File: src/rtl/swm_pkg.sv
// ------------------------------------------------------------------
// swm_pkg: shared types for the SerialLite III stream adapters. rev 1.0
// ------------------------------------------------------------------
`default_nettype none

package swm_pkg;

  localparam int SWM_TAG_W = 16;

  typedef enum logic [0:0] {
    IDLE   = 1'b0,
    IN_PKT = 1'b1
  } swm_fsm_t;

  typedef struct packed {
    logic [63:0] data;
    logic        sob;
    logic        eob;
  } swm_beat_t;

  localparam int SWM_BEAT_W = $bits(swm_beat_t);

endpackage

`default_nettype wire

File: src/rtl/swm_skid_buf.sv
// ------------------------------------------------------------------
// swm_skid_buf: 2-entry registered ready/valid buffer. rev 1.0
// ------------------------------------------------------------------
`default_nettype none

module swm_skid_buf #(
  parameter int WIDTH = 66
) (
  input  logic             clk,
  input  logic             rst_n,
  input  logic             enable,
  input  logic [WIDTH-1:0] in_data,
  input  logic             in_valid,
  output logic             in_ready,
  output logic [WIDTH-1:0] out_data,
  output logic             out_valid,
  input  logic             out_ready
);

  logic             main_valid, skid_valid;
  logic [WIDTH-1:0] main_data, skid_data;
  logic             main_valid_d, skid_valid_d;
  logic [WIDTH-1:0] main_data_d, skid_data_d;
  logic             push, drain;

  assign push  = in_valid & in_ready;
  assign drain = main_valid & out_ready;

  // in_ready is registered, so a push can only land while the skid slot is empty.
  always_comb begin
    main_valid_d = main_valid;
    main_data_d  = main_data;
    skid_valid_d = skid_valid;
    skid_data_d  = skid_data;
    if (drain || !main_valid) begin
      if (skid_valid) begin
        main_valid_d = 1'b1;
        main_data_d  = skid_data;
        skid_valid_d = push;
        if (push) skid_data_d = in_data;
      end else begin
        main_valid_d = push;
        if (push) main_data_d = in_data;
      end
    end else if (push) begin
      skid_valid_d = 1'b1;
      skid_data_d  = in_data;
    end
  end

  always_ff @(posedge clk or negedge rst_n) begin
    if (!rst_n) begin
      main_valid <= 1'b0;
      skid_valid <= 1'b0;
      main_data  <= '0;
      skid_data  <= '0;
      in_ready   <= 1'b0;
    end else begin
      main_valid <= main_valid_d;
      skid_valid <= skid_valid_d;
      main_data  <= main_data_d;
      skid_data  <= skid_data_d;
      in_ready   <= !skid_valid_d && enable;
    end
  end

  assign out_valid = main_valid;
  assign out_data  = main_data;

endmodule

`default_nettype wire

File: src/rtl/swm_tx_adapter.sv
// ------------------------------------------------------------------
// swm_tx_adapter: Avalon-ST 32-bit sink to SL3 64-bit TX adapter. rev 1.0
// ------------------------------------------------------------------
`default_nettype none

module swm_tx_adapter
  import swm_pkg::*;
#(
  parameter logic [7:0] SYNC_VALUE = 8'h00,
  parameter bit          TAG_ENABLE = 1'b1,
  parameter int          ERR_CNT_W  = 16
) (
  input  logic                 clk_in_clk,
  input  logic                 reset_in_rst_n,
  input  logic [31:0]          avalonst_sink_data,
  input  logic                 avalonst_sink_valid,
  input  logic                 avalonst_sink_startofpacket,
  input  logic                 avalonst_sink_endofpacket,
  output logic                 avalonst_sink_ready,
  output logic [63:0]          data_tx,
  output logic                 valid_tx,
  output logic                 start_of_burst_tx,
  output logic                 end_of_burst_tx,
  output logic [7:0]           sync_tx,
  input  logic                 ready_tx,
  input  logic                 link_up_tx,
  output logic [ERR_CNT_W-1:0] frame_err_count
);

  swm_fsm_t               state, state_d;
  logic [SWM_TAG_W-1:0]   next_id, cur_id, word_idx;
  logic [SWM_TAG_W-1:0]   tag_id, tag_idx;
  logic [ERR_CNT_W-1:0]   err_cnt;
  logic                   accept, fwd, sob, frame_err;
  logic                   buf_in_ready, buf_out_valid;
  swm_beat_t              in_beat, out_beat;

  assign accept = avalonst_sink_valid & buf_in_ready;

  // Orphan beats are accepted (fwd = 0) but never pushed into the buffer.
  always_comb begin
    fwd       = 1'b0;
    sob       = 1'b0;
    frame_err = 1'b0;
    state_d   = state;
    tag_id    = cur_id;
    tag_idx   = word_idx;
    if (accept) begin
      if (avalonst_sink_startofpacket) begin
        fwd       = 1'b1;
        sob       = 1'b1;
        tag_id    = next_id;
        tag_idx   = '0;
        frame_err = (state == IN_PKT);
        state_d   = avalonst_sink_endofpacket ? IDLE : IN_PKT;
      end else if (state == IN_PKT) begin
        fwd     = 1'b1;
        state_d = avalonst_sink_endofpacket ? IDLE : IN_PKT;
      end else begin
        frame_err = 1'b1;
      end
    end
  end

  always_comb begin
    in_beat.data = {(TAG_ENABLE ? {tag_id, tag_idx} : 32'h0), avalonst_sink_data};
    in_beat.sob  = sob;
    in_beat.eob  = avalonst_sink_endofpacket;
  end

  always_ff @(posedge clk_in_clk or negedge reset_in_rst_n) begin
    if (!reset_in_rst_n) begin
      state    <= IDLE;
      next_id  <= '0;
      cur_id   <= '0;
      word_idx <= '0;
      err_cnt  <= '0;
    end else begin
      state <= state_d;
      if (fwd) begin
        word_idx <= tag_idx + 16'd1;
        if (sob) begin
          cur_id  <= next_id;
          next_id <= next_id + 16'd1;
        end
      end
      if (frame_err && (err_cnt != {ERR_CNT_W{1'b1}}))
        err_cnt <= err_cnt + {{(ERR_CNT_W-1){1'b0}}, 1'b1};
    end
  end

  swm_skid_buf #(
    .WIDTH (SWM_BEAT_W)
  ) u_skid (
    .clk       (clk_in_clk),
    .rst_n     (reset_in_rst_n),
    .enable    (link_up_tx),
    .in_data   (in_beat),
    .in_valid  (fwd),
    .in_ready  (buf_in_ready),
    .out_data  (out_beat),
    .out_valid (buf_out_valid),
    .out_ready (ready_tx)
  );

  assign avalonst_sink_ready = buf_in_ready;
  assign data_tx             = out_beat.data;
  assign valid_tx            = buf_out_valid;
  assign start_of_burst_tx   = buf_out_valid & out_beat.sob;
  assign end_of_burst_tx     = buf_out_valid & out_beat.eob;
  assign sync_tx             = SYNC_VALUE;
  assign frame_err_count     = err_cnt;

endmodule

`default_nettype wire
File: config.mk
export PLATFORM = ihp-sg13g2
export DESIGN_NAME = swm_tx_adapter
export DESIGN_NICKNAME = d
export VERILOG_FILES = /design/src/rtl/swm_pkg.sv /design/src/rtl/swm_skid_buf.sv /design/src/rtl/swm_tx_adapter.sv
export SDC_FILE = /design/constraint.sdc
export NUM_CORES = 1
export LEC_CHECK = 0
export BUFFER_PORTS_ARGS = -buffer_cell sg13g2_buf_2
export CAP_MARGIN = 15
export CORE_ASPECT_RATIO = 1.5
export CORE_UTILIZATION = 50
export DETAILED_ROUTE_END_ITERATION = 10
export HOLD_SLACK_MARGIN = 0.12
export PLACE_DENSITY_LB_ADDON = 0.2
export SLEW_MARGIN = 20
export SYNTH_ARGS = -nofsm -noshare
export SYNTH_HDL_FRONTEND = slang
export SYNTH_HIERARCHICAL = 1
export SYNTH_SLANG_ARGS = --single-unit
File: constraint.sdc
create_clock -name clk_in_clk -period 2.96 [get_ports clk_in_clk]
set_clock_uncertainty 0.2 [all_clocks]
set_input_delay 0.296 -clock clk_in_clk [delete_from_list [all_inputs] [get_ports clk_in_clk]]
set_output_delay 0.296 -clock clk_in_clk [all_outputs]
set_load 0.05 [all_outputs]
==> run summary, run 1 <==
Status -> complete, but fails checks
Failing checks -> fanout limit
N_taps -> 0
Sequential-to-total area share from yosys stat -> 59.33%
Sequential power share -> 55.3%
Ys flop type -> dfrbpq_1
Share of post-route cells with drive strength above 1 -> 18.86%
Mean Syn Cell Area -> 24.80 um2
Period Utilization, post-route -> 82.63%
Combinational power share -> 14.6%
WL/cell -> 30.17 um
Reg clk slew, reported paths -> 30 ps
Fill cells -> 1505
Dpl cells -> 826
Setup bufs post-CTS -> 0
CTS H-tree depth -> 5
Cells after Synth -> 666
Xor and xnor area share after synthesis -> 2.373%
Final net count -> 977
Internal -> 6.355 mW
ANT cells -> 0
Multi-input gate area -> 0.005933 mm2
Drt initial violations -> 348
Largest net degree at the start of global routing -> 17
Initial antenna violation count -> 0
Final Hold Fails -> 0
Setup violations, final -> 0
RSZ-0062 raised after global routing -> no
Startpoint Class -> primary input
CP endpoint kind -> flop
Hold Crit Class -> flop to flop
Clk pwr share -> 30.2%
Post-Route Setup TNS -> 0 ps
Core area -> 0.03241 mm2
Max VDD drop -> 0.007000 V
Area of the die -> 0.04724 mm2
Detail Route Antenna Nets -> 0
Hold_buf cts -> 61
Final std cells w/o fill -> 944
Simple-gate portion of the synthesized area -> 7.504%
Largest family of logic cells by synthesized area -> multiplexers
Worst setup path class -> primary input to flop
Max-fanout violation count -> 1
Number of global-route vias before repair -> 6534
Mux cell area share after synthesis -> 24.06%
Net switching power -> 1.649 mW
# DRC -> 0
Port Buf Inserts -> 122
Synthesized area -> 0.01651 mm2
Worst Tran Pin Value -> 478.3 ps
I/O pins -> 131
CP arrival -> 2500 ps
Max Cap Viol -> 0
Synth cell types -> 34
Pwr Density -> 399.5 mW/mm2
Number of CTS-inserted buffers -> 49
Register area -> 0.009798 mm2
Rel. slew slack -> 80.93%
Row cnt -> 58
Fin crit period -> 2446 ps
Crit Path Max Fanout -> 8
Drt via density -> 6.288
Die Y -> 257.6 um
Routed WL -> 28490 um
Post-CTS sizing -> 0
Initial core utilization -> 50.95%
Final Max Slew Viols -> 0
Total GRT Usage -> 8.244%
Max clock buf depth -> 3
R2R Setup Slk -> 620 ps
WP data required -> 3010 ps
Die Width -> 183.4 um
Switch share -> 20.60%
Final core utilization -> 61.82%
Final GP Congestion -> 0.5165
First-pass GRT wire length -> 44990 um
Grt total ovfl -> 0
Worst-skew pair later-pin latency -> 380 ps
Peak Freq -> 408.9 MHz
Clk sinks -> 200
Commonest non-fill, non-tap cells in the layout -> 219 x mux2_1, 200 x dfrbpq_1, 123 x buf_2
CTS root buffer -> buf_8
Most common cell after layout, fill and taps aside -> mux2_1
Synth Register Bits -> 200
Area growth syn-to-layout -> 21.32%
Yosys warns -> 4
DR pass1 iterations -> 4
DPL Wire Length -> 20830 um
Compound-Gate Fraction of Synth Area -> 1.988%
CTS tree -> done
Leak Pwr -> 943.6 nW
Via count -> 5936
## metal layers
metal,global-route usage [%],vias up,wire (um)
Metal5,0,-,34
Metal1,-,3078,-
Metal2,21.93,2765,16010
Metal3,12.14,82,12030
Metal4,0,11,409
## stage by stage
stage	power, mW	setup WS, ps	instance area (um2)	hold WS [ps]
floorplan	5.151	1350	16570	60.07
global placement	5.478	892.7	17490	76.87
detailed placement	5.509	848.3	17490	77.77
CTS	8.049	494.3	20040	120.4
global route	8.274	361.1	20040	122.9
finish	8.004	514.3	20040	115.7
## worst max-delay path, stage by stage
cell,delay [ps]
dlygate4sd3_1,360
buf_2,100
nand2_1,200
nor2_1,200
nand2_1,150
a21o_1,220
buf_1,200
buf_1,230
mux2_1,170
dlygate4sd3_1,370
## power by group through the flow
| stage | Sequential (mW) | Clock (mW) | Combinational (mW) |
|---|---|---|---|
| finish | 4.42 | 2.41 | 1.17 |
| global route | 4.46 | 2.57 | 1.24 |
| global placement | 4.45 | 0 | 1.03 |
| floorplan | 4.78 | 0 | 0.374 |
| CTS | 4.42 | 2.45 | 1.17 |
| detailed placement | 4.46 | 0 | 1.05 |
## area by class of cell
class,instances,share of cell area (%)
clock buffer,49,7.507
timing repair buffer,255,13.11
inverter,13,0.3622
sequential,200,48.90
multi-input combinational,411,29.61
tie,8,0.2898
clock inverter,8,0.2173
## path summary, 6_finish.rpt
| path | start | endpoint | cells after the start |
|---|---|---|---|
| worst max-delay path | avalonst_sink_valid | u_skid/skid_data[26] | 10 |
| worst min register to register | u_skid/out_data[12] | u_skid/out_data[12] | 1 |
| max in group asynchronous | reset_in_rst_n | next_id[9] | 5 |
| min in group asynchronous | reset_in_rst_n | next_id[3] | 2 |
| worst min-delay path | u_skid/out_data[12] | u_skid/out_data[12] | 1 |
| worst max register to register | u_skid/in_ready | u_skid/skid_data[26] | 8 |
## registers in the layout, indices dropped and copies added (netlist names)
| register | count |
|---|---|
| state | 1 |
| u_skid/skid_data | 66 |
| next_id | 16 |
| word_idx | 16 |
| u_skid/out_data | 66 |
| u_skid/out_valid | 1 |
| cur_id | 16 |
| frame_err_count | 16 |
| u_skid/in_ready | 1 |
| u_skid/skid_valid | 1 |
## cell families (layout without fill, tap and decap cells)
logic type / Yosys count / count (layout)
AOI/OAI and AO/OA: 35 / 35
xor gates and xnor gates: 27 / 27
muxes: 219 / 219
other: 1 / 8
DFF: 200 / 200
and+or+nand+nor: 130 / 130
buffers and inverters: 54 / 325
## Yosys cell counts, types with 2 or more instances
master    number  area share [%]
mux2_1       219              24
dfrbpq_1     200              59
and2_1        27             1.5
nand2_1       21            0.92
nor2_1        18            0.79
nand3_1       17            0.93
xnor2_1       17             1.5
a21oi_1       16            0.88
buf_1         16            0.70
nand4_1       16             1.1
o21ai_1       14            0.77
inv_1         12            0.40
xor2_1        10            0.88
buf_8          8             1.1
buf_16         6             1.6
buf_2          6            0.33
nor3_1         6            0.33
nor4_1         6            0.40
buf_4          5            0.44
a22oi_1        4            0.26
and4_1         4            0.35
nor4_2         3            0.40
and3_1         2            0.15
nand2b_1       2            0.11
nand3b_1       2            0.15
Note: power is estimated with default switching activity, not from simulation.
==> run 2, diff against run 1 <==
Clock period 2.96 ns to 2.28 ns, I/O delays scaled along.
==> run summary, run 2 (same netlist as run 1, synthesis figures left out) <==
Clk sinks -> 200 (unchanged)
Crit Path Max Fanout -> 8 (unchanged)
Max-fanout violation count -> 1 (unchanged)
Net switching power -> 2.117 mW (+28%)
Post-Route Setup TNS -> 0 ps (unchanged)
Fin crit period -> 2113 ps
Detail Route Antenna Nets -> 0 (unchanged)
Total GRT Usage -> 8.113% (-0.13 points)
Initial core utilization -> 50.95% (unchanged)
Max VDD drop -> 0.005697 V (-19%)
Final Max Slew Viols -> 0 (unchanged)
Drt initial violations -> 228 (-34%)
Most used cell, CP -> buf_2
Via count -> 5959 (+0.39%)
Clk pwr share -> 30.1% (about the same)
# DRC -> 0 (unchanged)
Failing checks -> fanout limit
Max clock buf depth -> 3 (unchanged)
Rel. slew slack -> 81.05% (+0.12 points)
Area growth syn-to-layout -> 22.83%
Most common cell after layout, fill and taps aside -> mux2_1
Startpoint Class -> primary input
Peak Freq -> 473.3 MHz
Dpl cells -> 834 (+0.97%)
WP data required -> 2330 ps (-680 ps)
WL/cell -> 29.15 um (-3.4%)
Final std cells w/o fill -> 961 (+1.8%)
CTS tree -> done
Core area -> 0.03241 mm2 (unchanged)
DR pass1 iterations -> 4 (unchanged)
Critical path cell sequence -> dlygate4sd3_1, buf_2, nor2_1, nor2_1, nand2_1, a21o_2, buf_2, buf_2, mux2_1, dlygate4sd3_1
Reg clk slew, reported paths -> 30 ps (about the same)
Die Y -> 257.6 um (unchanged)
Number of CTS-inserted buffers -> 49 (unchanged)
N_taps -> 0 (unchanged)
Slowest stage delay, CP -> 380 ps (about the same)
CP endpoint kind -> flop
Initial antenna violation count -> 0 (unchanged)
Worst-skew pair later-pin latency -> 370 ps (about the same)
Routed WL -> 28020 um (-1.6%)
RSZ-0062 raised after global routing -> no
Die Width -> 183.4 um (unchanged)
Grt total ovfl -> 0 (unchanged)
Row cnt -> 58 (unchanged)
First-pass GRT wire length -> 44360 um (-1.4%)
Final GP Congestion -> 0.5142 (-0.45%)
Switch share -> 20.41% (-0.19 points)
Combinational power share -> 14.5% (about the same)
Setup bufs post-CTS -> 0 (unchanged)
Number of global-route vias before repair -> 6592 (+0.89%)
Setup violations, final -> 0 (unchanged)
Commonest non-fill, non-tap cells in the layout -> 219 x mux2_1, 200 x dfrbpq_1, 133 x buf_2
DPL Wire Length -> 20640 um (-0.90%)
Final net count -> 994 (+1.7%)
Hold Crit Class -> flop to flop
Period Utilization, post-route -> 92.68%
Worst Tran Pin Value -> 475.3 ps (-2.992 ps)
Share of post-route cells with drive strength above 1 -> 19.88% (+1.0 points)
Worst setup path class -> primary input to flop
CTS H-tree depth -> 5 (unchanged)
Port Buf Inserts -> 122 (unchanged)
Worst hold slack -> 113.6 ps (-2.117 ps)
Total power -> 10.37 mW (+30%)
I/O pins -> 131 (unchanged)
Internal -> 8.253 mW (+30%)
Max Cap Viol -> 0 (unchanged)
Drt via density -> 6.201 (-1.4%)
ANT cells -> 0 (unchanged)
Leak Pwr -> 922.7 nW (-2.2%)
CTS root buffer -> buf_8
Area of the die -> 0.04724 mm2 (unchanged)
Pwr Density -> 511.2 mW/mm2 (+28%)
CP arrival -> 2160 ps (-340 ps)
Largest net degree at the start of global routing -> 17 (unchanged)
Final Hold Fails -> 0 (unchanged)
Sequential power share -> 55.4% (about the same)
Status -> complete, but fails checks
CP max stage cell -> dlygate4sd3_1
## run 2: cell count changes in the layout (fill, tap and decap cells not counted)
cell,change
buf_2,+10
dlygate4sd3_1,+9
buf_1,-4
a21o_1,-1
a21o_2,+1
buf_4,+1
buf_8,+1
## run 2: worst paths after layout
path | start | endpoint | slack [ps] | cells past startpoint
worst max-delay path | avalonst_sink_startofpacket | u_skid/skid_data[6] | 170 | 10
worst min-delay path | next_id[1] | next_id[1] | 110 | 1
worst max register to register | state | u_skid/skid_data[6] | 220 | 8
worst min register to register | next_id[1] | next_id[1] | 110 | 1
max in group asynchronous | reset_in_rst_n | u_skid/out_data[46] | 900 | 5
min in group asynchronous | reset_in_rst_n | word_idx[11] | 420 | 3
## run 2: cell type report
class	count	area, um2
multi-input combinational	411	5935
inverter	13	72.58
timing repair buffer	272	2874
sequential	200	9798
clock inverter	8	43.55
fill	1533	12130
tie	8	58.06
clock buffer	49	1504
## run 2: power by group through the flow
stage               Clock (mW)  Combinational, mW  Sequential (mW)
floorplan                    0              0.486             6.20
global placement             0               1.34             5.78
detailed placement           0               1.35             5.80
CTS                       3.17               1.52             5.75
global route              3.33               1.60             5.80
finish                    3.12               1.50             5.75
## run 2: what timing repair did
item | in CTS | in global routing
hold buffers | 70 | 0
endpoints found under the setup margin | 0 | 1
hold endpoints to repair | 129 | 0
resized for setup | 0 | 2
## run 2: stage by stage
| stage | setup slack [ps] | util [%] | instance area (um2) |
|---|---|---|---|
| floorplan | 670.0 | - | 16570 |
| global placement | 496.2 | 54.27 | 17590 |
| detailed placement | 443.5 | 54.27 | 17590 |
| CTS | 83.14 | 62.57 | 20280 |
| global route | 54.67 | 62.58 | 20290 |
| finish | 167.0 | 62.58 | 20290 |
## run 2: worst max-delay path: cells and delay by family
family	cells	cell delay, ps
buffers and inverters	5	1180
muxes	1	140
AOI/OAI and AO/OA	1	230
and+or+nand+nor	3	390
## run 2: routing by layer
layer	up-vias	global-route usage (%)	routed length, um
Metal1	3110	-	-
Metal2	2790	21.10	15540
Metal3	59	12.27	12020
Metal4	0	0.05710	449
Metal5	-	0	0
==> run 3, diff against run 2 <==
==> constraint.sdc (replaced) <==
create_clock -name clk_in_clk -period 2.28 [get_ports clk_in_clk]
set_clock_uncertainty 0.2 [all_clocks]
set_input_delay 0.342 -clock clk_in_clk [delete_from_list [all_inputs] [get_ports clk_in_clk]]
set_output_delay 0.342 -clock clk_in_clk [all_outputs]
set_load 0.05 [all_outputs]
==> run summary, run 3 (same netlist as run 1, synthesis figures left out) <==
Rel. slew slack -> 81.30% (+0.26 points)
Die Y -> 257.6 um (unchanged)
Core area -> 0.03241 mm2 (unchanged)
I/O pins -> 131 (unchanged)
Final net count -> 973 (-2.1%)
DPL Wire Length -> 20830 um (+0.91%)
# DRC -> 0 (unchanged)
Combinational power share -> 14.1% (-0.4 points)
Fill cells -> 1532 (-0.065%)
Total power -> 10.35 mW (-0.24%)
Max VDD drop -> 0.004245 V (-25%)
CTS root buffer -> buf_8
Final Hold Fails -> 0 (unchanged)
Area growth syn-to-layout -> 21.09%
Area of the die -> 0.04724 mm2 (unchanged)
FF-to-FF path depth -> 7 (-1)
Initial antenna violation count -> 0 (unchanged)
Leak Pwr -> 937.7 nW (+1.6%)
Switch share -> 20.60% (+0.19 points)
R2R Path End -> u_skid/skid_data[25]
Number of global-route vias before repair -> 6384 (-3.2%)
Status -> complete, but fails checks
Drt via density -> 6.306 (+1.7%)
Drt initial violations -> 242 (+6.1%)
Failing checks -> fanout limit
RSZ-0062 raised after global routing -> no
Critical hold path startpoint -> frame_err_count[4]
CTS H-tree depth -> 5 (unchanged)
Metal3 wire length -> 11960 um (-0.57%)
Pre-CTS setup slack -> 325.4 ps (-118.2 ps)
Largest net degree at the start of global routing -> 17 (unchanged)
R2R Setup Slk -> 240 ps (+20 ps)
Clk sinks -> 200 (unchanged)
RR Startpoint -> u_skid/in_ready
Peak Freq -> 459.7 MHz (-2.9%)
Startpoint Class -> primary input
Most common cell after layout, fill and taps aside -> mux2_1
Total GRT Usage -> 8.211% (+0.098 points)
Worst setup path start -> avalonst_sink_startofpacket
Commonest non-fill, non-tap cells in the layout -> 219 x mux2_1, 200 x dfrbpq_1, 130 x buf_2
Max clock buf depth -> 3 (unchanged)
Via count -> 5928 (-0.52%)
Max Cap Viol -> 0 (unchanged)
Initial core utilization -> 50.95% (unchanged)
Crit Path Max Fanout -> 8 (unchanged)
CP endpoint kind -> flop
Critical path destination -> u_skid/skid_data[25]
CP arrival -> 2230 ps (+70 ps)
Hold Crit Class -> flop to flop
Final GP Congestion -> 0.5110 (-0.62%)
ANT cells -> 0 (unchanged)
Clk pwr share -> 30.3% (+0.2 points)
Worst setup path class -> primary input to flop
Max-fanout violation count -> 1 (unchanged)
CTS tree -> done
Port Buf Inserts -> 122 (unchanged)
Grt total ovfl -> 0 (unchanged)
First-pass GRT wire length -> 44660 um (+0.68%)
WL Metal4 -> 449 um (unchanged)
Net switching power -> 2.132 mW (+0.71%)
Register area -> 0.009798 mm2 (unchanged)
Routed WL -> 28450 um (+1.6%)
Die Width -> 183.4 um (unchanged)
Number of CTS-inserted buffers -> 49 (unchanged)
Metal2 wire length -> 16050 um (+3.2%)
Multi-input gate area -> 0.005935 mm2 (unchanged)
Internal -> 8.213 mW (-0.48%)
Worst Tran Pin Value -> 468.8 ps (-6.429 ps)
N_taps -> 0 (unchanged)
Worst-skew pair later-pin latency -> 380 ps (about the same)
Period Utilization, post-route -> 95.41% (+2.7 points)
Final setup margin -> 104.7 ps (-62.34 ps)
Share of post-route cells with drive strength above 1 -> 20.11% (+0.23 points)
Sequential power share -> 55.6% (+0.2 points)
Reg clk slew, reported paths -> 30 ps (about the same)
Fin crit period -> 2175 ps (+62.34 ps)
Setup violations, final -> 0 (unchanged)
WL/cell -> 30.27 um (+3.8%)
Final Max Slew Viols -> 0 (unchanged)
WP data required -> 2330 ps (about the same)
Post-Route Setup TNS -> 0 ps (unchanged)
DR pass1 iterations -> 4 (unchanged)
Pwr Density -> 517.3 mW/mm2 (+1.2%)
Detail Route Antenna Nets -> 0 (unchanged)
Row cnt -> 58 (unchanged)
run 3: cell count changes in the layout (fill, tap and decap cells not counted), sizes merged:
| cell | change |
|---|---|
| buf | -5 |
| dlygate4sd3 | -16 |
run 3: power by group through the flow:
stage | combinational, mW | sequential [mW] | clock [mW]
floorplan | 0.486 | 6.20 | 0
global placement | 1.34 | 5.78 | 0
detailed placement | 1.35 | 5.80 | 0
CTS | 1.48 | 5.75 | 3.18
global route | 1.56 | 5.80 | 3.33
finish | 1.46 | 5.75 | 3.13
run 3: timing repair:
| item | 4_1_cts | 5_1_grt |
|---|---|---|
| setup buffers | 0 | 0 |
| endpoints found under the hold margin | 90 | 0 |
| gates resized for setup | 0 | 2 |
| endpoints found under the setup margin | 0 | 1 |
| hold buffers | 54 | 0 |
run 3: final cells by class:
| cell class | count | area share, % |
|---|---|---|
| timing repair buffer | 251 | 12.94 |
| sequential | 200 | 48.99 |
| inverter | 13 | 0.3629 |
| clock inverter | 8 | 0.2177 |
| clock buffer | 49 | 7.521 |
| tie | 8 | 0.2903 |
| multi-input combinational | 411 | 29.68 |
run 3: worst min path at each step:
stage | endpoint | slack (ps) | depth (start not counted)
after detailed placement | next_id[15] | 80 | 1
after global placement | next_id[15] | 80 | 1
after CTS | u_skid/out_data[54] | 120 | 1
after floorplan | next_id[15] | 60 | 1
after global routing | u_skid/skid_data[38] | 130 | 1
final | frame_err_count[4] | 110 | 2
run 3: routing by layer:
layer   global-route usage, %  part of all wire, %  up-vias
Metal5                      0                    0        -
Metal4                      0                  1.6        0
Metal3                  12.07                   42       82
Metal2                  21.86                   56     2777
Metal1                      -                    -     3069
run 3: through the flow:
| stage | cell area, um2 | hold WS (ps) | util (%) | std cells |
|---|---|---|---|---|
| global placement | 17570 | 80.02 | 54.19 | 829 |
| global route | 20000 | 125.6 | 61.70 | 940 |
| floorplan | 16570 | 60.07 | - | 673 |
| finish | 20000 | 114.7 | 61.70 | 940 |
| CTS | 19990 | 120.3 | 61.69 | 940 |
| detailed placement | 17570 | 79.64 | 54.19 | 829 |
run 3: critical path, cell delays in order:
cell and delay [ps]:
dlygate4sd3_1 360, buf_2 100, nor2_1 80, nor2_1 170, nand2_1 190, a21o_2 270, buf_2 180, mux2_1 150
dlygate4sd3_1 390
